File: src/rtl/sb_pkg.sv
// sb_pkg: shared store-buffer constants and entry record.
package sb_pkg;
  localparam int SB_DEPTH = 4;
  localparam int SB_PTR_W = $clog2(SB_DEPTH);
  typedef struct packed {
    logic [29:0] addr;
    logic [31:0] data;
    logic [31:0] pc;
  } sb_entry_t;
endpackage

File: src/rtl/store_buffer_match.sv
// store_buffer_match: youngest-entry word-address match for load forwarding.
module store_buffer_match
  import sb_pkg::*;
#(
  parameter int DEPTH = SB_DEPTH
) (
  input  sb_entry_t                  ents [DEPTH],
  input  logic [DEPTH-1:0]           valid,
  input  logic [$clog2(DEPTH)-1:0]   head,
  input  logic [$clog2(DEPTH):0]     count,
  input  logic [29:0]                ld_word,
  output logic                       hit,
  output logic [31:0]                data
);
  localparam int PW = $clog2(DEPTH);
  // Walk oldest to youngest so the last match wins.
  always_comb begin
    hit = 1'b0;
    data = '0;
    for (int i = 0; i < DEPTH; i++) begin
      if ((PW+1)'(i) < count && valid[head + PW'(i)] && ents[head + PW'(i)].addr == ld_word) begin
        hit = 1'b1;
        data = ents[head + PW'(i)].data;
      end
    end
  end
endmodule

File: src/rtl/store_buffer.sv
// store_buffer: in-order circular store buffer draining straight to data memory,
// with youngest-match load forwarding.
module store_buffer
  import sb_pkg::*;
#(
  parameter int DEPTH = SB_DEPTH
) (
  input  logic                     Clk,
  input  logic                     Rst,
  input  logic                     StReq,
  input  logic [31:0]              StAddr,
  input  logic [31:0]              StData,
  input  logic [31:0]              StPC,
  output logic                     StStall,
  input  logic                     LdReq,
  input  logic [31:0]              LdAddr,
  output logic                     LdHit,
  output logic [31:0]              LdData,
  input  logic                     DrainEn,
  output logic                     MemWrite,
  output logic [31:0]              Addr,
  output logic [31:0]              WriteData,
  output logic [31:0]              PC,
  output logic                     Empty,
  output logic                     Full,
  output logic [$clog2(DEPTH):0]   Count
);
  localparam int PW = $clog2(DEPTH);
  sb_entry_t        ent_q [DEPTH];
  sb_entry_t        ent_d [DEPTH];
  logic [1:0]       lo_q [DEPTH];
  logic [1:0]       lo_d [DEPTH];
  logic [DEPTH-1:0] valid_q, valid_d;
  logic [PW-1:0]    head_q, head_d, tail_q, tail_d;
  logic [PW:0]      count_q, count_d;
  logic             enq, m_hit;
  logic [31:0]      m_data;
  assign Count = count_q;
  assign Empty = count_q == '0;
  assign Full = count_q == (PW+1)'(DEPTH);
  assign StStall = StReq && Full;
  assign enq = StReq && !Full && !Rst;
  assign MemWrite = !Empty && DrainEn && !Rst;
  // Low address bits live beside the record so Addr reproduces the full store address.
  assign Addr = {ent_q[head_q].addr, lo_q[head_q]};
  assign WriteData = ent_q[head_q].data;
  assign PC = ent_q[head_q].pc;
  assign LdHit = LdReq && m_hit;
  assign LdData = LdHit ? m_data : '0;
  store_buffer_match #(.DEPTH(DEPTH)) u_match (
    .ents    (ent_q),
    .valid   (valid_q),
    .head    (head_q),
    .count   (count_q),
    .ld_word (LdAddr[31:2]),
    .hit     (m_hit),
    .data    (m_data)
  );
  always_comb begin
    ent_d = ent_q;
    lo_d = lo_q;
    valid_d = valid_q;
    head_d = head_q;
    tail_d = tail_q;
    if (MemWrite) begin
      valid_d[head_q] = 1'b0;
      head_d = head_q + 1'b1;
    end
    if (enq) begin
      ent_d[tail_q] = '{addr: StAddr[31:2], data: StData, pc: StPC};
      lo_d[tail_q] = StAddr[1:0];
      valid_d[tail_q] = 1'b1;
      tail_d = tail_q + 1'b1;
    end
    count_d = count_q + (PW+1)'(enq) - (PW+1)'(MemWrite);
  end
  always_ff @(posedge Clk) begin
    ent_q <= ent_d;
    lo_q <= lo_d;
    if (Rst) begin
      valid_q <= '0;
      head_q <= '0;
      tail_q <= '0;
      count_q <= '0;
    end else begin
      valid_q <= valid_d;
      head_q <= head_d;
      tail_q <= tail_d;
      count_q <= count_d;
    end
  end
endmodule

File: config.mk
export PLATFORM = asap7
export DESIGN_NAME = store_buffer
export DESIGN_NICKNAME = d
export VERILOG_FILES = /design/src/rtl/sb_pkg.sv /design/src/rtl/store_buffer_match.sv /design/src/rtl/store_buffer.sv
export SDC_FILE = /design/constraint.sdc
export NUM_CORES = 1
export LEC_CHECK = 0
export ABC_CLOCK_PERIOD_IN_PS = 1400
export BUFFER_PORTS_ARGS = -buffer_cell BUFx2_ASAP7_75t_R
export CAP_MARGIN = 10
export CORE_MARGIN = 1
export CORE_UTILIZATION = 60
export CORNER = TC
export DETAILED_ROUTE_END_ITERATION = 10
export GPL_TIMING_DRIVEN = 0
export PLACE_DENSITY_LB_ADDON = 0.25
export SLEW_MARGIN = 20
export SYNTH_ARGS = -nofsm -noshare
export SYNTH_HDL_FRONTEND = slang
export SYNTH_HIERARCHICAL = 1
export SYNTH_MINIMUM_KEEP_SIZE = 0
export SYNTH_SLANG_ARGS = --single-unit
File: constraint.sdc
# times in ps, capacitances in fF
create_clock -name Clk -period 1400 [get_ports Clk]
set_clock_uncertainty 15 [all_clocks]
set_input_delay 280 -clock Clk [delete_from_list [all_inputs] [get_ports Clk]]
set_output_delay 280 -clock Clk [all_outputs]
set_load 10 [all_outputs]
File: asap7_excerpts/config.mk
# Excerpt of asap7/config.mk
# The design's config.mk overrides what is set with ?=.
export DONT_USE_CELLS          = *x1p*_ASAP7* *xp*_ASAP7*
export DONT_USE_CELLS          += SDF* ICG*
export IO_PLACER_H             ?= M4
export IO_PLACER_V             ?= M5
export PLACE_DENSITY ?= 0.60
export MIN_ROUTING_LAYER       ?= M2
export MIN_CLK_ROUTING_LAYER   ?= M4
export MAX_ROUTING_LAYER       ?= M7
File: asap7_excerpts/tech.lef
# Excerpt of asap7/lef/asap7_tech_1x_201209.lef
LAYER M1
  TYPE ROUTING ;
  DIRECTION VERTICAL ;
  PITCH 0.036 ;
  WIDTH 0.018 ;
END M1
LAYER M2
  TYPE ROUTING ;
  DIRECTION HORIZONTAL ;
  WIDTH 0.018 ;
  PITCH 0.045 0.036 ;
END M2
LAYER M3
  TYPE ROUTING ;
  DIRECTION VERTICAL ;
  PITCH 0.036 ;
  WIDTH 0.018 ;
END M3
LAYER M4
  TYPE ROUTING ;
  DIRECTION HORIZONTAL ;
  PITCH 0.048 ;
  WIDTH 0.024 ;
END M4
LAYER M5
  TYPE ROUTING ;
  DIRECTION VERTICAL ;
  PITCH 0.048 ;
  WIDTH 0.024 ;
END M5
LAYER M6
  TYPE ROUTING ;
  DIRECTION HORIZONTAL ;
  PITCH 0.064 ;
  WIDTH 0.032 ;
END M6
LAYER M7
  TYPE ROUTING ;
  DIRECTION VERTICAL ;
  PITCH 0.064 ;
  WIDTH 0.032 ;
  TYPE ROUTING ;
  DIRECTION VERTICAL ;
END M7
# Excerpt of asap7/lef/asap7sc7p5t_28_R_1x_220121a.lef
SITE asap7sc7p5t
  CLASS CORE ;
  SIZE 0.054 BY 0.270 ;
END asap7sc7p5t
File: asap7_excerpts/setRC.tcl
# Excerpt of asap7/setRC.tcl
# kohm/um and fF/um, for estimates until the routed wires are extracted.
set_layer_rc -layer M2 -resistance 4.62311E-02 -capacitance 1.84542E-01
set_layer_rc -layer M3 -resistance 3.63251E-02 -capacitance 1.53955E-01
set_layer_rc -layer M4 -resistance 2.03083E-02 -capacitance 1.89434E-01
set_layer_rc -layer M5 -resistance 1.93005E-02 -capacitance 1.71593E-01
set_layer_rc -layer M6 -resistance 1.18619E-02 -capacitance 1.76146E-01
set_layer_rc -layer M7 -resistance 1.25311E-02 -capacitance 1.47030E-01
set_wire_rc -signal -resistance 3.23151E-02 -capacitance 1.73323E-01
set_wire_rc -clock -resistance 5.13971E-02 -capacitance 1.44549E-01
File: asap7_excerpts/cells.lib
/* Excerpt of the cell library that the flow read, with its values unchanged. It holds, for a
   selection of cell families, the type with the most total area after synthesis (run 1). Some cells
   of the worst setup path after layout (run 1) are included. Some of that path's arcs have their
   delay table, in full. Units and nominal conditions, the same in each file, are given once.
   Everything else is left out. */
/* asap7/lib/NLDM/asap7sc7p5t_AO_RVT_TT_nldm_211120.lib.gz */
library (asap7sc7p5t_AO_RVT_TT_nldm_211120) {
  delay_model : table_lookup;
  capacitive_load_unit (1,ff);
  leakage_power_unit : "1pW";
  time_unit : "1ps";
  voltage_unit : "1V";
  nom_temperature : 25;
  nom_voltage : 0.7;
  operating_conditions (PVT_0P7V_25C) {
    process : 1;
    temperature : 25;
    voltage : 0.7;
  }
  cell (AO21x1_ASAP7_75t_R) {
    area : 0.08748;
    leakage_power () {
      value : 121.333;
    }
    pin (Y) {
      direction : output;
      function : "(A1 * A2) + (B)";
    }
    pin (A1) {
      direction : input;
      capacitance : 0.556025;
    }
    pin (A2) {
      direction : input;
      capacitance : 0.57002;
    }
    pin (B) {
      direction : input;
      capacitance : 0.570737;
    }
  }
}
/* asap7/lib/NLDM/asap7sc7p5t_INVBUF_RVT_TT_nldm_220122.lib.gz */
library (asap7sc7p5t_INVBUF_RVT_TT_nldm_211120) {
  lu_table_template (delay_template_7x7_x1) {
    variable_1 : input_net_transition;
    variable_2 : total_output_net_capacitance;
  }
  cell (BUFx3_ASAP7_75t_R) {
    area : 0.08748;
    pin (Y) {
      direction : output;
      function : "A";
      timing () {
        related_pin : "A";
        timing_sense : positive_unate;
        timing_type : combinational;
        cell_rise (delay_template_7x7_x1) {
          index_1 ("5, 10, 20, 40, 80, 160, 320");
          index_2 ("1.44, 2.88, 5.76, 11.52, 23.04, 46.08, 92.16");
          values ( \
            "15.3359, 17.743, 21.9643, 29.8402, 45.2127, 75.7325, 136.685", \
            "17.108, 19.5031, 23.7218, 31.6066, 46.9681, 77.5072, 138.462", \
            "20.3993, 22.7706, 26.961, 34.7612, 50.1283, 80.6707, 141.619", \
            "25.6271, 28.069, 32.3295, 40.228, 55.5787, 85.9752, 146.954", \
            "32.6833, 35.2581, 39.5581, 47.4627, 62.842, 93.3083, 154.336", \
            "41.9449, 44.8229, 49.3642, 57.2867, 72.6131, 103.187, 164.469", \
            "53.6869, 56.99, 62.0785, 70.2437, 85.4655, 115.86, 176.886" \
          );
        }
      }
    }
    pin (A) {
      direction : input;
      capacitance : 0.62959;
    }
  }
  cell (INVx1_ASAP7_75t_R) {
    area : 0.04374;
    leakage_power () {
      value : 51.1588;
    }
    pin (Y) {
      direction : output;
      function : "!A";
    }
    pin (A) {
      direction : input;
      capacitance : 0.619928;
    }
  }
}
/* asap7/lib/NLDM/asap7sc7p5t_OA_RVT_TT_nldm_211120.lib.gz */
library (asap7sc7p5t_OA_RVT_TT_nldm_211120) {
  cell (OA211x2_ASAP7_75t_R) {
    area : 0.11664;
    leakage_power () {
      value : 158.446;
    }
    pin (Y) {
      direction : output;
      function : "(A1 * B * C) + (A2 * B * C)";
    }
    pin (A1) {
      direction : input;
      capacitance : 0.488092;
    }
    pin (A2) {
      direction : input;
      capacitance : 0.516908;
    }
    pin (B) {
      direction : input;
      capacitance : 0.393812;
    }
    pin (C) {
      direction : input;
      capacitance : 0.404454;
    }
  }
}
/* asap7/lib/NLDM/asap7sc7p5t_SEQ_RVT_TT_nldm_220123.lib */
library (asap7sc7p5t_SEQ_RVT_TT_nldm_220123) {
  cell (DFFHQNx1_ASAP7_75t_R) {
    area : 0.2916;
    leakage_power () {
      value : 229.737;
    }
    pin (QN) {
      direction : output;
      function : "IQN";
    }
    pin (CLK) {
      direction : input;
      capacitance : 0.474736;
    }
    pin (D) {
      direction : input;
      capacitance : 0.558822;
    }
    ff (IQN,IQNN) {
      clocked_on : "CLK";
      next_state : "!D";
    }
  }
}
/* asap7/lib/NLDM/asap7sc7p5t_SIMPLE_RVT_TT_nldm_211120.lib.gz */
library (asap7sc7p5t_SIMPLE_RVT_TT_nldm_211120) {
  lu_table_template (delay_template_7x7_x1) {
    variable_1 : input_net_transition;
    variable_2 : total_output_net_capacitance;
  }
  cell (AND3x1_ASAP7_75t_R) {
    area : 0.08748;
    pin (Y) {
      direction : output;
      function : "(A * B * C)";
      timing () {
        related_pin : "B";
        timing_sense : positive_unate;
        timing_type : combinational;
        cell_rise (delay_template_7x7_x1) {
          index_1 ("5, 10, 20, 40, 80, 160, 320");
          index_2 ("0.72, 1.44, 2.88, 5.76, 11.52, 23.04, 46.08");
          values ( \
            "22.9573, 26.7061, 33.1734, 44.982, 67.8443, 113.285, 204.001", \
            "24.1001, 27.8392, 34.2918, 46.1185, 68.9829, 114.424, 205.138", \
            "26.3619, 30.0796, 36.5231, 48.3377, 71.2109, 116.645, 207.375", \
            "30.2558, 34.1009, 40.6426, 52.5282, 75.4107, 120.863, 211.598", \
            "36.0929, 39.9638, 46.6283, 58.6928, 81.8073, 127.282, 218.033", \
            "44.0733, 48.1499, 54.9234, 67.0659, 90.2441, 136.11, 226.82", \
            "55.2132, 59.7234, 66.812, 79.244, 102.313, 148.075, 239.221" \
          );
        }
      }
    }
    pin (A) {
      direction : input;
      capacitance : 0.589755;
    }
    pin (B) {
      direction : input;
      capacitance : 0.553015;
    }
    pin (C) {
      direction : input;
      capacitance : 0.55229;
    }
  }
  cell (OR3x1_ASAP7_75t_R) {
    area : 0.08748;
    pin (Y) {
      direction : output;
      function : "(A) + (B) + (C)";
      timing () {
        related_pin : "C";
        timing_sense : positive_unate;
        timing_type : combinational;
        cell_rise (delay_template_7x7_x1) {
          index_1 ("5, 10, 20, 40, 80, 160, 320");
          index_2 ("0.72, 1.44, 2.88, 5.76, 11.52, 23.04, 46.08");
          values ( \
            "14.2553, 17.3658, 23.2396, 34.7111, 57.4736, 102.87, 193.593", \
            "16.0139, 19.159, 25.0419, 36.5235, 59.279, 104.677, 195.392", \
            "19.1532, 22.2542, 28.1275, 39.6234, 62.4006, 107.812, 198.546", \
            "23.645, 26.787, 32.7036, 44.2243, 67.0239, 112.446, 203.179", \
            "29.68, 32.863, 38.6719, 50.3791, 73.158, 118.585, 209.32", \
            "37.4762, 40.8174, 46.7366, 58.2082, 81.0515, 126.735, 217.438", \
            "46.9761, 50.6463, 56.7742, 68.2082, 91.0297, 136.649, 227.424" \
          );
        }
      }
    }
    pin (A) {
      direction : input;
      capacitance : 0.591509;
    }
    pin (B) {
      direction : input;
      capacitance : 0.553062;
    }
    pin (C) {
      direction : input;
      capacitance : 0.553348;
    }
  }
}
Yosys cells after proc, flatten, opt, wreduce, memory -nomap -nowiden
Index checks and enable logic that the tools add are counted.

word-level totals
  register bits = 395
  input port bits = 133
  word-level logic and storage cells = 121

cells by class
  reductions and logical operators = 21
  $add $sub $neg = 6
  order comparisons = 17
  bitwise operators = 8
  muxes and demuxes = 44
  eq/ne operators = 5

operators with widths
  operator             number
  $mux 94              9
  $bmux 94 s2          4
  $bwmux 376           1
  $demux 94 s2         1
  $mux 32              5
  $eq 30x30->1         4
  $logic_and 1x1->1    17
  $ge 3x3->1 const B   5
  $lt 2x3->1 const B   5
  $not 2->3            5
  $mux 1               10
  $bmux 1 s2           4
  $bwmux 8             1
  $mux 4               2
  $lt 1x3->1 const A   2
  $lt 2x3->1 const A   2
  $mux 2               3
  $add 2x1->2 const B  2
  $add 2x2->2 const B  2
  $and 4x4->4          1
  $bmux 2 s2           1
  $demux 1 s2          2
  $demux 2 s2          1
  $ge 2x1->1 const B   2
  8 further kinds      10

Depth between registers and ports, before layout
Gate-level depths: netlist (run 1).

  depth in word-level cells = 12
  mapped depth = 18

Cells and area by module
The synthesis (run 1) kept the hierarchy.

modules (own cells, without submodules)
  module              area an instance (µm²)  seq. area each (µm²)  instances  cells each
  store_buffer        279.222                 115.182               1          2,341
  store_buffer_match  154.752                 0.000                 1          1,611

Worst setup path before layout (run 1)
OpenSTA, ideal clock, no wires.

  kind = input-to-output
  start point = input port LdAddr[25]
  end point = output port LdData[10]
  data arrival time = 672.2 ps
  data required time = 1,105.0 ps
  stages on the path = 11
  path buffers = 3
  path slack = 432.8 ps
  path through = BUFx2 INVx1 AO221x1 AO222x2 OR4x1 OR5x1 NOR2x1 BUFx2 OR3x1 BUFx2 AND3x1

between the ends
  word-level cells in the longest chain between the ends = 8

RTL lines
  what                   line                      text
  from (decl)            store_buffer.sv:16        input logic [31:0] LdAddr,
  $eq 30x30->1           store_buffer_match.sv:21  if ((PW+1)'(i) < count && valid[head + PW'(i)] && ents[head + PW'(i)].addr == ld_word) begin
  $logic_and 1x1->1      store_buffer_match.sv:21
  $mux 1 (3 in series)   store_buffer_match.sv:21
  $mux 1 (*)             store_buffer_match.sv:21
  net m_hit              store_buffer.sv:36        logic enq, m_hit;
  $logic_and 1x1->1 (*)  store_buffer.sv:48        assign LdHit = LdReq && m_hit;
  $mux 32 (*)            store_buffer.sv:49        assign LdData = LdHit ? m_data : '0;
  to (decl)              store_buffer.sv:18        output logic [31:0] LdData,

The timed path passes the listed nets; every way through them passes the cells marked *.

Final worst setup path (run 1)
  start point = register head_q[1]
  end point = output port LdData[6]

between the ends
  word-level cells in the longest chain between the ends = 12

RTL lines
  what                                                                   line                                                text
  from (decl)                                                            store_buffer.sv:34                                  logic [PW-1:0] head_q, head_d, tail_q, tail_d;
  from (signal assigned)                                                 store_buffer.sv:82                                  head_q <= '0;
  from (signal assigned)                                                 store_buffer.sv:87                                  head_q <= head_d;
  $add 2x1->2 / $not 2->3 (equally long branches)                        store_buffer_match.sv:21
  $not 2->3 (implied by the code) / $bmux 94 s2 (equally long branches)  store_buffer_match.sv:21
  $bmux 94 s2 / $mux 94 (equally long branches)                          store_buffer_match.sv:21, store_buffer_match.sv:23
  $mux 94 (implied by the code)                                          store_buffer_match.sv:23                            data = ents[head + PW'(i)].data;
  $mux 94 (implied by the code) / $eq 30x30->1 (equally long branches)   store_buffer_match.sv:21
  $eq 30x30->1 / $logic_and 1x1->1 (equally long branches)               store_buffer_match.sv:21
  $logic_and 1x1->1 / $mux 1 (equally long branches)                     store_buffer_match.sv:21
  $mux 1 (2 in series)                                                   store_buffer_match.sv:21
  $mux 1 (*)                                                             store_buffer_match.sv:21
  net m_hit                                                              store_buffer.sv:36
  $logic_and 1x1->1 (*)                                                  store_buffer.sv:48
  $mux 32 (*)                                                            store_buffer.sv:49

The timed path passes the listed nets; every way through them passes the cells marked *. The select of a mux whose other input is x is not followed.

Cells and area after synthesis (run 1), for the excerpt's cell types
instances and area
  library cell                   number  area (µm²)
  DFFHQNx1                       395     115.182
  OA211x2                        364     42.457
  AO21x1                         468     40.941
  INVx1                          582     25.457
  OR3x1                          179     15.659
  AND3x1                         41      3.587
  BUFx3                          40      3.499
  types not in the excerpt (37)  1,883   187.193
  all cells                      3,952   433.974

Worst setup path after layout (run 1), arc by arc
With extracted wires. A load is pins plus wire; the timer also models wire resistance, so a delay can differ from the table's value at that load.

start of the path
  kind = reg-to-output
  clock arrival at the launching flip-flop = 101.2 ps

arc by arc
  library cell  arc        transitions   input wire delay (ps)  input transition (ps)  fanout  output load (fF)  arc delay (ps)  output arrival (ps)
  DFFHQNx1      CLK to QN  rise to rise  0.0                    19.2                   1       0.60              50.8            152.0
  BUFx2         A to Y     rise to rise  0.0                    16.3                   10      10.07             38.2            190.3
  INVx1         A to Y     rise to fall  1.3                    50.5                   9       13.50             62.0            253.5
  BUFx2         A to Y     fall to fall  4.8                    104.0                  10      6.22              52.6            310.9
  BUFx2         A to Y     fall to fall  0.2                    28.7                   10      8.17              38.3            349.3
  BUFx6f        A to Y     fall to fall  1.4                    34.5                   9       10.15             30.4            381.1
  BUFx2         A to Y     fall to fall  0.4                    18.2                   10      13.20             42.8            424.3
  BUFx2         A to Y     fall to fall  2.3                    52.5                   10      10.42             48.5            475.0
  OA211x2       A1 to Y    fall to fall  2.1                    43.6                   2       1.86              42.0            519.2
  OR3x1         B to Y     fall to fall  0.1                    17.1                   1       1.86              35.5            554.8
  AO22x1        B1 to Y    fall to fall  0.3                    21.1                   1       1.46              33.1            588.2
  OR5x1         A to Y     fall to fall  0.3                    16.3                   2       2.95              50.6            639.1
  OR4x1         A to Y     fall to fall  0.9                    33.0                   6       8.04              66.1            706.1
  NAND2x2       B to Y     fall to rise  3.8                    68.5                   6       4.74              34.3            744.1
  BUFx3         A to Y     rise to rise  0.5                    41.6                   10      7.79              34.6            779.2
  OR3x1         C to Y     rise to rise  0.9                    29.2                   6       7.90              49.2            829.3
  BUFx2         A to Y     rise to rise  1.7                    76.4                   10      6.41              44.8            875.9
  AND3x1        B to Y     rise to rise  0.9                    34.5                   1       0.78              29.5            906.2
  BUFx2         A to Y     rise to rise  0.1                    13.7                   1       10.16             37.8            944.2

at the end point
  data arrival time = 945.1 ps
  data required time = 1,105.0 ps
  path slack = 159.9 ps

==> key figures, run 1 <==
Layout
  – Layout fillers: 4332
  – Number of nets in the final layout: 4362
  – Area growth from synthesis to layout: 8.32%
  – Multi-input gate area in the final layout: 264 sq um
  – Area taken by flip-flops and latches: 115 sq um
  – Post-layout utilization of the core: 65.5%
  – Fraction of layout cells with a size suffix above 1: 38.6%
  – N_diodes: 0

Synthesis
  – Dominant combinational cell family by area after synthesis: compound AO/OA/AOI/OAI gates
  – #FFs+latches synth: 395
  – Most used flip-flop cell after synthesis: DFFHQNx1
  – Number of warnings reported in the yosys synthesis log: 33
  – Post-synthesis cell area: 434 sq um
  – Average size of a mapped cell: 0.110 sq um
  – XOR/XNOR Fraction of Synth Area: 1.26%
  – Part of the Yosys area used for sequential elements: 26.5%
  – Async set-reset flop share out of synthesis: 0%
  – Post-synthesis simple-gate area fraction: 21.8%
  – Fraction of the mapped netlist area in compound gates: 37.8%
  – Yosys cell types: 44
  – Post-synthesis share of cell area spent on full adders, half adders and majority gates: 0%
  – Synthesized netlist cell count: 3952
  – Synthesized netlist net count: 4085

Placed design
  – Buffers added on ports: 252
  – Global placer's final weighted congestion: 0.762
  – Detailed-placement wirelength estimate: 10800 um

Floorplan
  – Placeable core region: 717 sq um
  – Site Rows: 99
  – Vert. Die Dim: 28.9 um
  – Die outline area: 835 sq um
  – Number of top-level pins: 269
  – Initial Util: 60.5%
  – Die Width: 28.9 um

Clocking
  – Total clock sinks: 395
  – CTS tree: done
  – Clock slew at reported path FFs: 19 ps
  – Count of instances resized after the clock tree is built: 0
  – Quantity of hold-fixing buffers added after cts: 0
  – Clock tree root driver cell: BUFx8
  – Max Buffers Root-to-Sink: 3
  – Number of setup buffers added after CTS: 0
  – Number of CTS-inserted buffers: 23
  – Skew-Pair Late Insertion Delay: 99 ps
  – Max H-tree Level: 1

Detailed routing
  – Average vias per placed instance: 8.89
  – Number of DRC violations after detailed-routing iteration 0: 1111
  – Via count: 40000
  – Drc violations: 0
  – First drt pass iteration count: 7
  – Post-Route WL: 14200 um
  – ANT nets after route: 0
  – Wire length per cell: 3.17 um

Critical path
  – Largest incremental delay on the critical path: 66 ps
  – Cell mode on critical path: BUFx2
  – Worst Setup Start Kind: flip-flop
  – Kind of cell adding the most delay to the critical path: buffers and inverters
  – Slowest stage cell, crit path: OR4x1
  – Buf+Inv Stages, Crit Path: 10
  – Type of the worst setup path: reg2out
  – Worst Path Arrival: 945 ps
  – First element of the critical path: head_q[1]
  – Worst R2R Start: Count[2]
  – Required time of the worst setup path: 1105 ps
  – Sequence of cells on the critical path: BUFx2 -> INVx1 -> BUFx2 -> BUFx2 -> BUFx6f -> BUFx2 -> BUFx2 -> OA211x2 -> OR3x1 -> AO22x1 -> OR5x1 -> OR4x1 -> NAND2x2 -> BUFx3 -> OR3x1 -> BUFx2 -> AND3x1 -> BUFx2
  – Maximum fanout count along the critical path: 10
  – CP endpoint kind: output pin

Timing
  – Transition at the pin with the smallest max-transition slack: 129 ps
  – Max-Slew Margin vs Limit: 59.5%
  – Pins over their slew limit: 0
  – Post-route fraction of the period consumed by the critical path: 88.6%
  – Setup-violating endpoint count in the final report: 0
  – Unrepaired setup endpoints after global routing: false
  – Hold violation total from the final report: 0
  – Crit path time final: 1240 ps
  – Sum of negative setup slack: 0 ps
  – FMAX: 806 MHz

Status
  – Outcome: completed

Power and ir drop
  – IR drop worst, VDD: 2050 uV
  – PD cells: 3250 mW/mm^2
  – Total Power Consumption: 1.53 mW
  – Leakage power: 439 nW

GRT
  – Vias in the first global route: 34100
  – Pin count of the biggest net entering global routing: 26
  – GRT Residual Overflow: 0
  – GRT Util Overall: 19.7%
  – Wire length of the first global-routing pass: 20300 um

Worst hold path
  – Worst hold start: ent_q[312]
  – Path class of the lowest-slack min-delay path: reg2reg

Flow run
  – Count of maximum capacitance violations: 0
==> per-layer routing <==
| metal | wire [um] | share of wire, % | GRT usage, % |
|---|---|---|---|
| M7 | 20 | 0.14 | 0.248 |
| M6 | 33 | 0.23 | 0.0148 |
| M5 | 670 | 4.7 | 5.28 |
| M4 | 2880 | 20 | 8.86 |
| M3 | 6240 | 44 | 37.0 |
| M2 | 4410 | 31 | 45.4 |
==> tightest hold or removal path, stage by stage, from the launching register on <==
cell and delay [ps]:
DFFHQNx1 53, AOI21x1 10, AO21x1 18
==> Yosys cell counts, drive strengths merged, types with 4 or more instances <==
cell type,number,area share [%]
INV,588,6.0
AO21,468,9.4
DFFHQN,395,27
BUF,380,6.7
OA21,373,8.8
OA211,364,9.8
NAND2,236,4.8
OR4,213,5.0
AOI21,193,5.2
OR3,179,3.6
AND2,165,3.3
NOR2,134,2.7
OAI21,44,1.2
AND3,41,0.83
AO221,41,1.4
XNOR2,30,1.1
NOR3,21,0.78
AO22,13,0.39
AND4,11,0.26
AOI22,8,0.27
AOI211,7,0.28
OR5,7,0.19
NAND3,6,0.22
OA22,5,0.17
OA33,5,0.17
AO211,4,0.22
AO32,4,0.11
XOR2,4,0.15
==> cell type report <==
class,instances,area share [%]
multi-input combinational,2589,56.1
sequential,395,24.5
buffer,380,6.21
inverter,588,5.50
timing repair buffer,252,3.91
clock buffer,33,1.89
tap,248,1.54
clock inverter,9,0.344
==> path summary, 6_finish.rpt <==
kind / end / slack [ps] / cells past startpoint
setup / recovery: LdData[6] / 160 / 18
hold reg to reg: ent_q[312] / 52 / 2
hold / removal: ent_q[312] / 52 / 2
setup reg to reg: ent_q[174] / 1022 / 6
==> cells by family after synthesis <==
family                 after synthesis
flip-flops                         395
XOR/XNOR                            34
AND/OR/NAND/NOR                   1016
buffers and inverters              968
AO/OA/AOI/OAI                     1539
==> state kept, by name, indices dropped and copies added, names as in the netlist <==
signal   count
ent_q      376
valid_q      4
Count        3
tail_q       2
lo_q         8
head_q       2
==> through the flow <==
stage	hold slack, ps	area [sq um]	setup slack, ps	std cells
floorplan	51.1	434	433	3952
global placement	51.9	460	287	4452
detailed placement	52.2	460	288	4452
CTS	52.5	470	179	4494
global route	53.1	470	151	4494
finish	52.1	470	160	4494
==> power by group <==
group	switching [mW]	internal, mW	total, mW	leakage, nW
Sequential	0.0607	0.497	0.558	90.1
Clock	0.132	0.137	0.269	15.1
Combinational	0.391	0.310	0.701	334
Total	0.583	0.945	1.53	439
==> cells in the final DEF, fill, tap and decap left out, types with 6 or more instances in the layout <==
cell type / Yosys / final
BUFx3: 40 / 40
NOR2x1: 134 / 134
AND2x2: 165 / 165
OA21x2: 373 / 373
BUFx4f: 5 / 9
AO221x1: 41 / 41
AOI211x1: 7 / 7
BUFx6f: 9 / 9
AND4x1: 11 / 11
OA211x2: 364 / 364
OR5x1: 7 / 7
AO21x1: 468 / 468
INVx1: 582 / 582
OR3x1: 179 / 179
BUFx16f: 0 / 20
XNOR2x2: 30 / 30
AOI22x1: 8 / 8
AO22x1: 13 / 13
AND3x1: 41 / 41
NOR3x1: 21 / 21
BUFx2: 325 / 577
AOI21x1: 193 / 193
NAND2x1: 235 / 235
OR4x1: 213 / 213
NAND3x1: 6 / 6
OAI21x1: 44 / 44
DFFHQNx1: 395 / 395
(Power assumes the default switching activity.)
==> run 2: changes to the inputs <==
- SYNTH_HIERARCHICAL: 1 -> unset
- SYNTH_MINIMUM_KEEP_SIZE: 0 -> unset
==> run 2 against run 1 <==
  * Final cell count down 14%
  * First-iteration DRC count shrank 22%
  * Maximum frequency is 23% higher
  * Critical path depth decreased by 6
  * Area after synthesis fell by 11%
  * Routed wire length down 9.2%
  * Non-clock buffer count down 88
  * Critical path type is now in2out
  * Highest routed layer is now M6
==> key figures, run 2 <==
Critical path
  – Worst Setup Start Kind: primary input
  – Required time of the worst setup path: 1105 ps (about the same)
  – Maximum fanout count along the critical path: 10 (unchanged)
  – CP endpoint kind: output pin
  – Worst reg2reg path depth: 10 (+4)
  – Reg2reg setup slack: 830 ps (-191 ps)
  – Type of the worst setup path: in2out
  – Worst R2R Start: head_q[1]
  – Worst Path Arrival: 712 ps (-233 ps)
  – Capturing point of the worst reg2reg path: valid_q[1]

Synthesis
  – Yosys cell types: 45 (+2.3%)
  – Synthesized netlist cell count: 3309 (-16%)
  – Part of the Yosys area used for sequential elements: 29.7% (+3.2 points)
  – Most used flip-flop cell after synthesis: DFFHQNx1
  – Async set-reset flop share out of synthesis: 0% (unchanged)
  – Post-synthesis cell area: 387 sq um (-11%)
  – Synthesized netlist net count: 3443 (-16%)
  – Most area-hungry cell type in the Yosys netlist: DFFHQNx1
  – Number of warnings reported in the yosys synthesis log: 1 (-97%)
  – Top post-synthesis cells by count: AO21x1, DFFHQNx1, AND2x2
  – Top-count cell post-synth: AO21x1
  – Cell types occupying the most area after synthesis: DFFHQNx1, AO21x1, OA211x2, AND2x2, NAND2x1
  – Average size of a mapped cell: 0.117 sq um (+6.6%)
  – Fraction of post-synthesis cell area in the top cell type by area: 29.7% (+3.2 points)
  – #FFs+latches synth: 395 (unchanged)

Detailed routing
  – Drc violations: 0 (unchanged)
  – Via count: 34900 (-13%)
  – Total M4 wirelength after detailed routing: 2430 um (-16%)
  – Routed wire length on M3: 5800 um (-7.0%)
  – Post-Route WL: 12900 um (-9.2%)
  – First drt pass iteration count: 4 (-3)
  – Wire length per cell: 3.37 um (+6.2%)
  – Average vias per placed instance: 9.09 (+2.2%)
  – Sum of routed wire segments on M2: 3860 um (-12%)
  – ANT nets after route: 0 (unchanged)
  – Number of DRC violations after detailed-routing iteration 0: 864 (-22%)

GRT
  – GRT Residual Overflow: 0 (unchanged)
  – Pin count of the biggest net entering global routing: 25 (-3.8%)
  – Vias in the first global route: 30600 (-10%)
  – Wire length of the first global-routing pass: 18400 um (-9.5%)
  – GRT Util Overall: 19.7% (+0.027 points)

Timing
  – Post-route fraction of the period consumed by the critical path: 71.9% (-17 points)
  – FMAX: 993 MHz (+23%)
  – Crit path time final: 1007 ps (-233 ps)
  – Unrepaired setup endpoints after global routing: false
  – Max-Slew Margin vs Limit: 58.0% (-1.5 points)
  – Setup-violating endpoint count in the final report: 0 (unchanged)
  – Pins over their slew limit: 0 (unchanged)
  – Transition at the pin with the smallest max-transition slack: 134 ps (+4.84 ps)
  – Hold violation total from the final report: 0 (unchanged)
  – Sum of negative setup slack: 0 ps (unchanged)
  – PnR worst setup slack: 393 ps (+233 ps)

Layout
  – Layout fillers: 3524 (-19%)
  – Largest registers in the final layout: ent_q x376, lo_q x8, valid_q x4
  – Fraction of layout cells with a size suffix above 1: 42.2% (+3.6 points)
  – Top reg by flops: ent_q
  – Flip-flop count of the largest register after layout: 376 (unchanged)
  – Number of nets in the final layout: 3727 (-15%)
  – Area growth from synthesis to layout: 9.64%
  – N_diodes: 0 (unchanged)
  – Most common library cell in the layout ignoring fill and taps: AO21x1
  – Commonest cells after routing, fill and taps aside: AO21x1, BUFx2, DFFHQNx1, AND2x2, OA211x2

Clocking
  – Clock tree root driver cell: BUFx8
  – Max Buffers Root-to-Sink: 3 (unchanged)
  – Skew-Pair Late Insertion Delay: 101 ps (+2 ps)
  – Number of setup buffers added after CTS: 0 (unchanged)
  – Number of CTS-inserted buffers: 23 (unchanged)
  – Clock slew at reported path FFs: 17 ps (-2 ps)
  – Count of instances resized after the clock tree is built: 0 (unchanged)
  – Max H-tree Level: 1 (unchanged)
  – Quantity of hold-fixing buffers added after cts: 0 (unchanged)
  – CTS tree: done
  – Total clock sinks: 395 (unchanged)

Floorplan
  – Placeable core region: 636 sq um (-11%)
  – Die outline area: 751 sq um (-10%)
  – Vert. Die Dim: 27.4 um (-5.2%)
  – Initial Util: 60.9% (+0.39 points)
  – Site Rows: 93 (-6.1%)
  – Number of top-level pins: 269 (unchanged)
  – Die Width: 27.4 um (-5.2%)

Flow run
  – Count of maximum capacitance violations: 0 (unchanged)

Worst hold path
  – Worst Hold Endpoint: ent_q[29]
  – Worst hold start: ent_q[29]
  – Instance count along the most critical hold path: 2 (unchanged)
  – Path class of the lowest-slack min-delay path: reg2reg

Placed design
  – Buffers added on ports: 259 (+2.8%)
  – Detailed-placement wirelength estimate: 9710 um (-10%)
  – Worst setup slack before clock tree synthesis: 402 ps (+113 ps)
  – Global placer's final weighted congestion: 0.777 (+2.0%)

Power and ir drop
  – IR drop worst, VDD: 1990 uV (-3.0%)
  – Total Power Consumption: 2.59 mW (+69%)
  – Leakage power: 408 nW (-6.9%)
  – PD cells: 6100 mW/mm^2 (+88%)

Status
  – Outcome: completed
run 2: cell types whose count changed in the layout (fill, tap and decap cells not counted), moves of 37 or more:
cell,previous run,this run
INVx1,582,257
OR4x1,213,2
OA21x2,373,180
AND2x2,165,338
AO21x1,468,640
OR3x1,179,34
AOI21x1,193,58
OA211x2,364,270
NOR2x1,134,216
AND5x1,1,73
BUFx2,577,510
AO221x1,41,4
run 2: worst max-delay path by stage:
stage | to | slack, ps | from | depth (start not counted)
after floorplan | LdData[22] | 501 | LdAddr[30] | 10
after global placement | LdData[16] | 401 | LdAddr[7] | 12
after detailed placement | LdData[16] | 402 | LdAddr[7] | 12
after CTS | LdData[16] | 402 | LdAddr[7] | 12
after global routing | LdData[12] | 387 | LdAddr[7] | 12
final | LdData[3] | 393 | LdAddr[7] | 12
run 2: where the power goes:
group / internal [mW] / switching [mW]
Combinational: 0.678 / 0.894
Clock: 0.159 / 0.129
Sequential: 0.607 / 0.121
run 2: per-stage QoR:
stage | hold slack (ps) | utilization (%) | area, sq um | cells
3_3_place_gp | 49.5 | 64.9 | 413 | 3801
2_1_floorplan | 48.3 | - | 387 | 3309
5_1_grt | 51.2 | 66.8 | 425 | 3843
6_report | 50.1 | 66.8 | 425 | 3843
3_5_place_dp | 49.5 | 64.9 | 413 | 3801
4_1_cts | 50.0 | 66.8 | 425 | 3843
run 2: cell type report:
class	instances	area, sq um	area share (%)
buffer	285	22.5	5.29
tap	233	6.79	1.60
timing repair buffer	259	18.9	4.45
inverter	259	11.4	2.68
clock inverter	7	1.44	0.340
clock buffer	35	10.2	2.40
multi-input combinational	2370	238	56.1
sequential	395	115	27.1
run 2: cells by family (layout without fill, tap and decap cells):
kind of cell / Yosys count / after routing / synth area share [%]
buffers and inverters: 544 / 845 / 8.74
and+or+nand+nor: 1016 / 1016 / 24.0
AOI/OAI and AO/OA: 1309 / 1309 / 35.6
adders and majority gates: 1 / 1 / 0.0527
DFF: 395 / 395 / 29.7
xor gates and xnor gates: 44 / 44 / 1.82
run 2: worst max-delay path, stage by stage:
cell and delay (ps):
BUFx2 26, INVx1 33, AND2x2 32, AOI22x1 18, AND5x1 44, AND5x1 37
AND4x2 52, AO33x2 41, OA21x2 32, BUFx2 37, OA21x2 31, BUFx2 38
run 2: per-layer routing:
layer,vias to the layer above,part of all wire [%],GRT usage (%)
M1,12000,-,-
M2,18100,30,42.4
M3,4021,45,38.1
M4,694,19,9.43
M5,55,6.0,6.77
M6,0,0.60,0.115
M7,-,0,0
==> run 3: changes to the inputs <==
- ABC_AREA: unset -> 1
- ABC_CLOCK_PERIOD_IN_PS: 1400 -> 975
- clock period: 1400 -> 975 ps (I/O delays scaled with it)
==> run 3 against run 2 <==
  * Area after synthesis grew 10%
  * Design area increased by 9.1%
  * Sequential share of layout area is 2.3 points lower
  * Global-route usage down 1.5 points
  * Setup slack worse by 310 ps
  * Critical endpoint is now LdData[11]
  * Sequential cell count stayed put
  * Via count up 1.3%
  * Routed wire length hardly changed
==> key figures, run 3 <==
Layout
  – Most common library cell in the layout ignoring fill and taps: NOR2x1
  – Area growth from synthesis to layout: 8.49%
  – Commonest cells after routing, fill and taps aside: NOR2x1, AO21x1, BUFx2, NAND2x1, DFFHQNx1
  – Number of nets in the final layout: 4281 (+15%)
  – Layout fillers: 4255 (+21%)
  – Top reg by flops: ent_q
  – Area taken by flip-flops and latches: 115 sq um (unchanged)
  – Flip-flop count of the largest register after layout: 376 (unchanged)
  – N_diodes: 0 (unchanged)
  – Multi-input gate area in the final layout: 276 sq um (+16%)
  – Non-filler cells in the finished layout: 4409 (+15%)
  – Post-route design area: 463 sq um (+9.1%)
  – Fraction of layout cells with a size suffix above 1: 21.5% (-21 points)
  – Largest registers in the final layout: ent_q x376, lo_q x8, valid_q x4

Floorplan
  – Number of top-level pins: 269 (unchanged)
  – Placeable core region: 704 sq um (+11%)
  – Site Rows: 98 (+5.4%)
  – Die Width: 28.7 um (+4.6%)
  – Die outline area: 822 sq um (+9.5%)
  – Initial Util: 60.6% (-0.30 points)
  – Vert. Die Dim: 28.7 um (+4.6%)

Flow run
  – Count of maximum capacitance violations: 0 (unchanged)

Detailed routing
  – Drc violations: 0 (unchanged)
  – Post-Route WL: 12900 um (about the same)
  – First drt pass iteration count: 6 (+2)
  – Number of DRC violations after detailed-routing iteration 0: 753 (-13%)
  – ANT nets after route: 0 (unchanged)
  – Wire length per cell: 2.93 um (-13%)
  – Via count: 35400 (+1.3%)
  – Average vias per placed instance: 8.02 (-12%)

Clocking
  – CTS tree: done
  – Skew-Pair Late Insertion Delay: 100 ps (about the same)
  – Max Buffers Root-to-Sink: 3 (unchanged)
  – Clock slew at reported path FFs: 20 ps (+2 ps)
  – Count of instances resized after the clock tree is built: 0 (unchanged)
  – Number of setup buffers added after CTS: 0 (unchanged)
  – Total clock sinks: 395 (unchanged)
  – Clock tree root driver cell: BUFx8
  – Number of CTS-inserted buffers: 22 (-4.3%)
  – Quantity of hold-fixing buffers added after cts: 0 (unchanged)
  – Max H-tree Level: 1 (unchanged)

Critical path
  – CP endpoint kind: output pin
  – Maximum fanout count along the critical path: 10 (unchanged)
  – Required time of the worst setup path: 765 ps (-340 ps)
  – Worst Path Arrival: 683 ps (-29 ps)
  – Kind of cell adding the most delay to the critical path: buffers and inverters
  – Type of the worst setup path: reg2out
  – Sequence of cells on the critical path: BUFx6f -> BUFx3 -> BUFx2 -> OAI21x1 -> NOR2x1 -> OAI21x1 -> NAND2x1 -> NOR2x1 -> NAND2x1 -> NOR2x1 -> NAND2x1 -> NOR2x1 -> NOR2x1 -> AOI21x1 -> BUFx4f -> NAND2x1 -> NOR2x1 -> BUFx2
  – Largest incremental delay on the critical path: 65 ps (+13 ps)
  – Cell mode on critical path: NOR2x1
  – Slowest stage cell, crit path: DFFHQNx1
  – Worst Setup Start Kind: flip-flop
  – Buf+Inv Stages, Crit Path: 5 (+1)

Timing
  – Unrepaired setup endpoints after global routing: false
  – Crit path time final: 893 ps
  – Pins over their slew limit: 0 (unchanged)
  – Worst Hold Slack: 56.4 ps (+6.30 ps)
  – Setup-violating endpoint count in the final report: 0 (unchanged)
  – Sum of negative setup slack: 0 ps (unchanged)
  – Hold violation total from the final report: 0 (unchanged)
  – Transition at the pin with the smallest max-transition slack: 102 ps (-32.8 ps)
  – FMAX: 1120 MHz
  – Max-Slew Margin vs Limit: 68.3% (+10 points)
  – Post-route fraction of the period consumed by the critical path: 91.6%

Synthesis
  – Post-synthesis cell area: 427 sq um (+10%)
  – Yosys cell types: 28 (-38%)
  – Top-count cell post-synth: NOR2x1
  – Most area-hungry cell type in the Yosys netlist: DFFHQNx1
  – Top post-synthesis cells by count: NOR2x1, AO21x1, NAND2x1
  – Cell types occupying the most area after synthesis: DFFHQNx1, NOR2x1, AO21x1, NAND2x1, OAI21x1
  – Fraction of post-synthesis cell area in the top cell type by area: 27.0% (-2.8 points)
  – Synthesized netlist net count: 4014 (+17%)
  – Async set-reset flop share out of synthesis: 0% (unchanged)
  – Synthesized netlist cell count: 3880 (+17%)
  – Average size of a mapped cell: 0.110 sq um (-6.0%)
  – Part of the Yosys area used for sequential elements: 27.0% (-2.8 points)
  – Number of warnings reported in the yosys synthesis log: 1 (unchanged)
  – Most used flip-flop cell after synthesis: DFFHQNx1
  – #FFs+latches synth: 395 (unchanged)

Power and ir drop
  – Leakage power: 383 nW (-6.3%)
  – Switching power summed over all nets: 2.00 mW (+75%)
  – IR drop worst, VDD: 3980 uV (+100%)
  – Clock network fraction of total power: 10.2% (-1.0 points)
  – Fraction of power consumed by combinational cells: 64.0% (+3.3 points)
  – Share of power burned in registers: 25.8% (-2.3 points)
  – Cell-internal power: 2.01 mW (+39%)
  – Switching share of total power: 49.8% (+5.6 points)
  – PD cells: 8660 mW/mm^2 (+42%)

GRT
  – Pin count of the biggest net entering global routing: 27 (+8.0%)
  – GRT Residual Overflow: 0 (unchanged)
  – Vias in the first global route: 30800 (+0.40%)
  – GRT Util Overall: 18.2% (-1.5 points)
  – Wire length of the first global-routing pass: 18400 um (+0.21%)

Placed design
  – Buffers added on ports: 243 (-6.2%)
  – Number of placed instances, taps included: 4369 (+15%)
  – Placed inst area: 452 sq um (+9.4%)
  – Detailed-placement wirelength estimate: 9850 um (+1.4%)
  – Global placer's final weighted congestion: 0.722 (-7.1%)

Status
  – Outcome: completed

Worst hold path
  – Path class of the lowest-slack min-delay path: reg2reg
run 3: changes by cell type after synthesis, moves of 73 or more:
cell,before,now
NAND2x1,259,463
AND2x2,338,227
NOR2x1,216,882
OA21x2,180,40
OA211x2,270,0
AOI21x1,58,212
AND5x1,73,0
OAI21x1,66,283
run 3: worst register-to-register path, stage delays in order, from the launching register on:
cell,delay [ps]
DFFHQNx1,66
BUFx6f,31
BUFx12f,23
BUFx4f,33
BUFx3,42
BUFx2,44
BUFx2,47
NOR2x1,44
BUFx2,45
AO21x1,29
AOI21x1,11
run 3: cell type report:
cell class                      count  share of cell area (%)
Multi-Input combinational cell   2900                    59.6
Tap cell                          246                    1.55
Timing Repair Buffer              243                    3.83
Buffer                            287                    4.88
Clock buffer                       32                    2.17
Clock inverter                      8                   0.274
Sequential cell                   395                    24.9
Inverter                          298                    2.83
run 3: power by group through the flow:
stage / combinational [mW] / clock, mW / sequential [mW]
after floorplan: 2.13 / 0 / 1.02
after global routing: 2.63 / 0.421 / 1.04
final: 2.57 / 0.409 / 1.04
after CTS: 2.53 / 0.408 / 1.03
after detailed placement: 2.52 / 0 / 1.05
after global placement: 2.50 / 0 / 1.05
run 3: cell families after synthesis:
group | synth area share, %
adder cells (fa/ha/maj) | 0.0478
flip-flops | 27.0
AND/OR/NAND/NOR | 34.9
AO/OA/AOI/OAI | 29.1
XOR/XNOR | 0.601
buffers and inverters | 8.37
run 3: stage by stage:
step | total power, mW | util, % | setup WS [ps]
2_1_floorplan | 3.14 | - | 249
3_3_place_gp | 3.55 | 64.1 | 175
3_5_place_dp | 3.57 | 64.1 | 174
4_1_cts | 3.97 | 65.7 | 96.4
5_1_grt | 4.09 | 65.7 | 67.7
6_report | 4.01 | 65.7 | 82.0
run 3: final timing paths:
path | cells past startpoint | end | start | slack [ps]
worst max-delay path | 18 | LdData[11] | head_q[0] | 82
worst min register to register | 2 | tail_q[0] | tail_q[0] | 56
worst max register to register | 10 | valid_q[3] | head_q[0] | 526
worst min-delay path | 2 | tail_q[0] | tail_q[0] | 56
run 3: metal layers:
metal | GRT usage (%) | routed length, um | vias to the layer above
M1 | - | - | 13000
M2 | 42.6 | 4400 | 18600
M3 | 34.2 | 5690 | 3244
M4 | 8.26 | 2320 | 450
M5 | 4.16 | 488 | 28
M6 | 0.157 | 27 | 4
M7 | 0.0338 | 3 | -
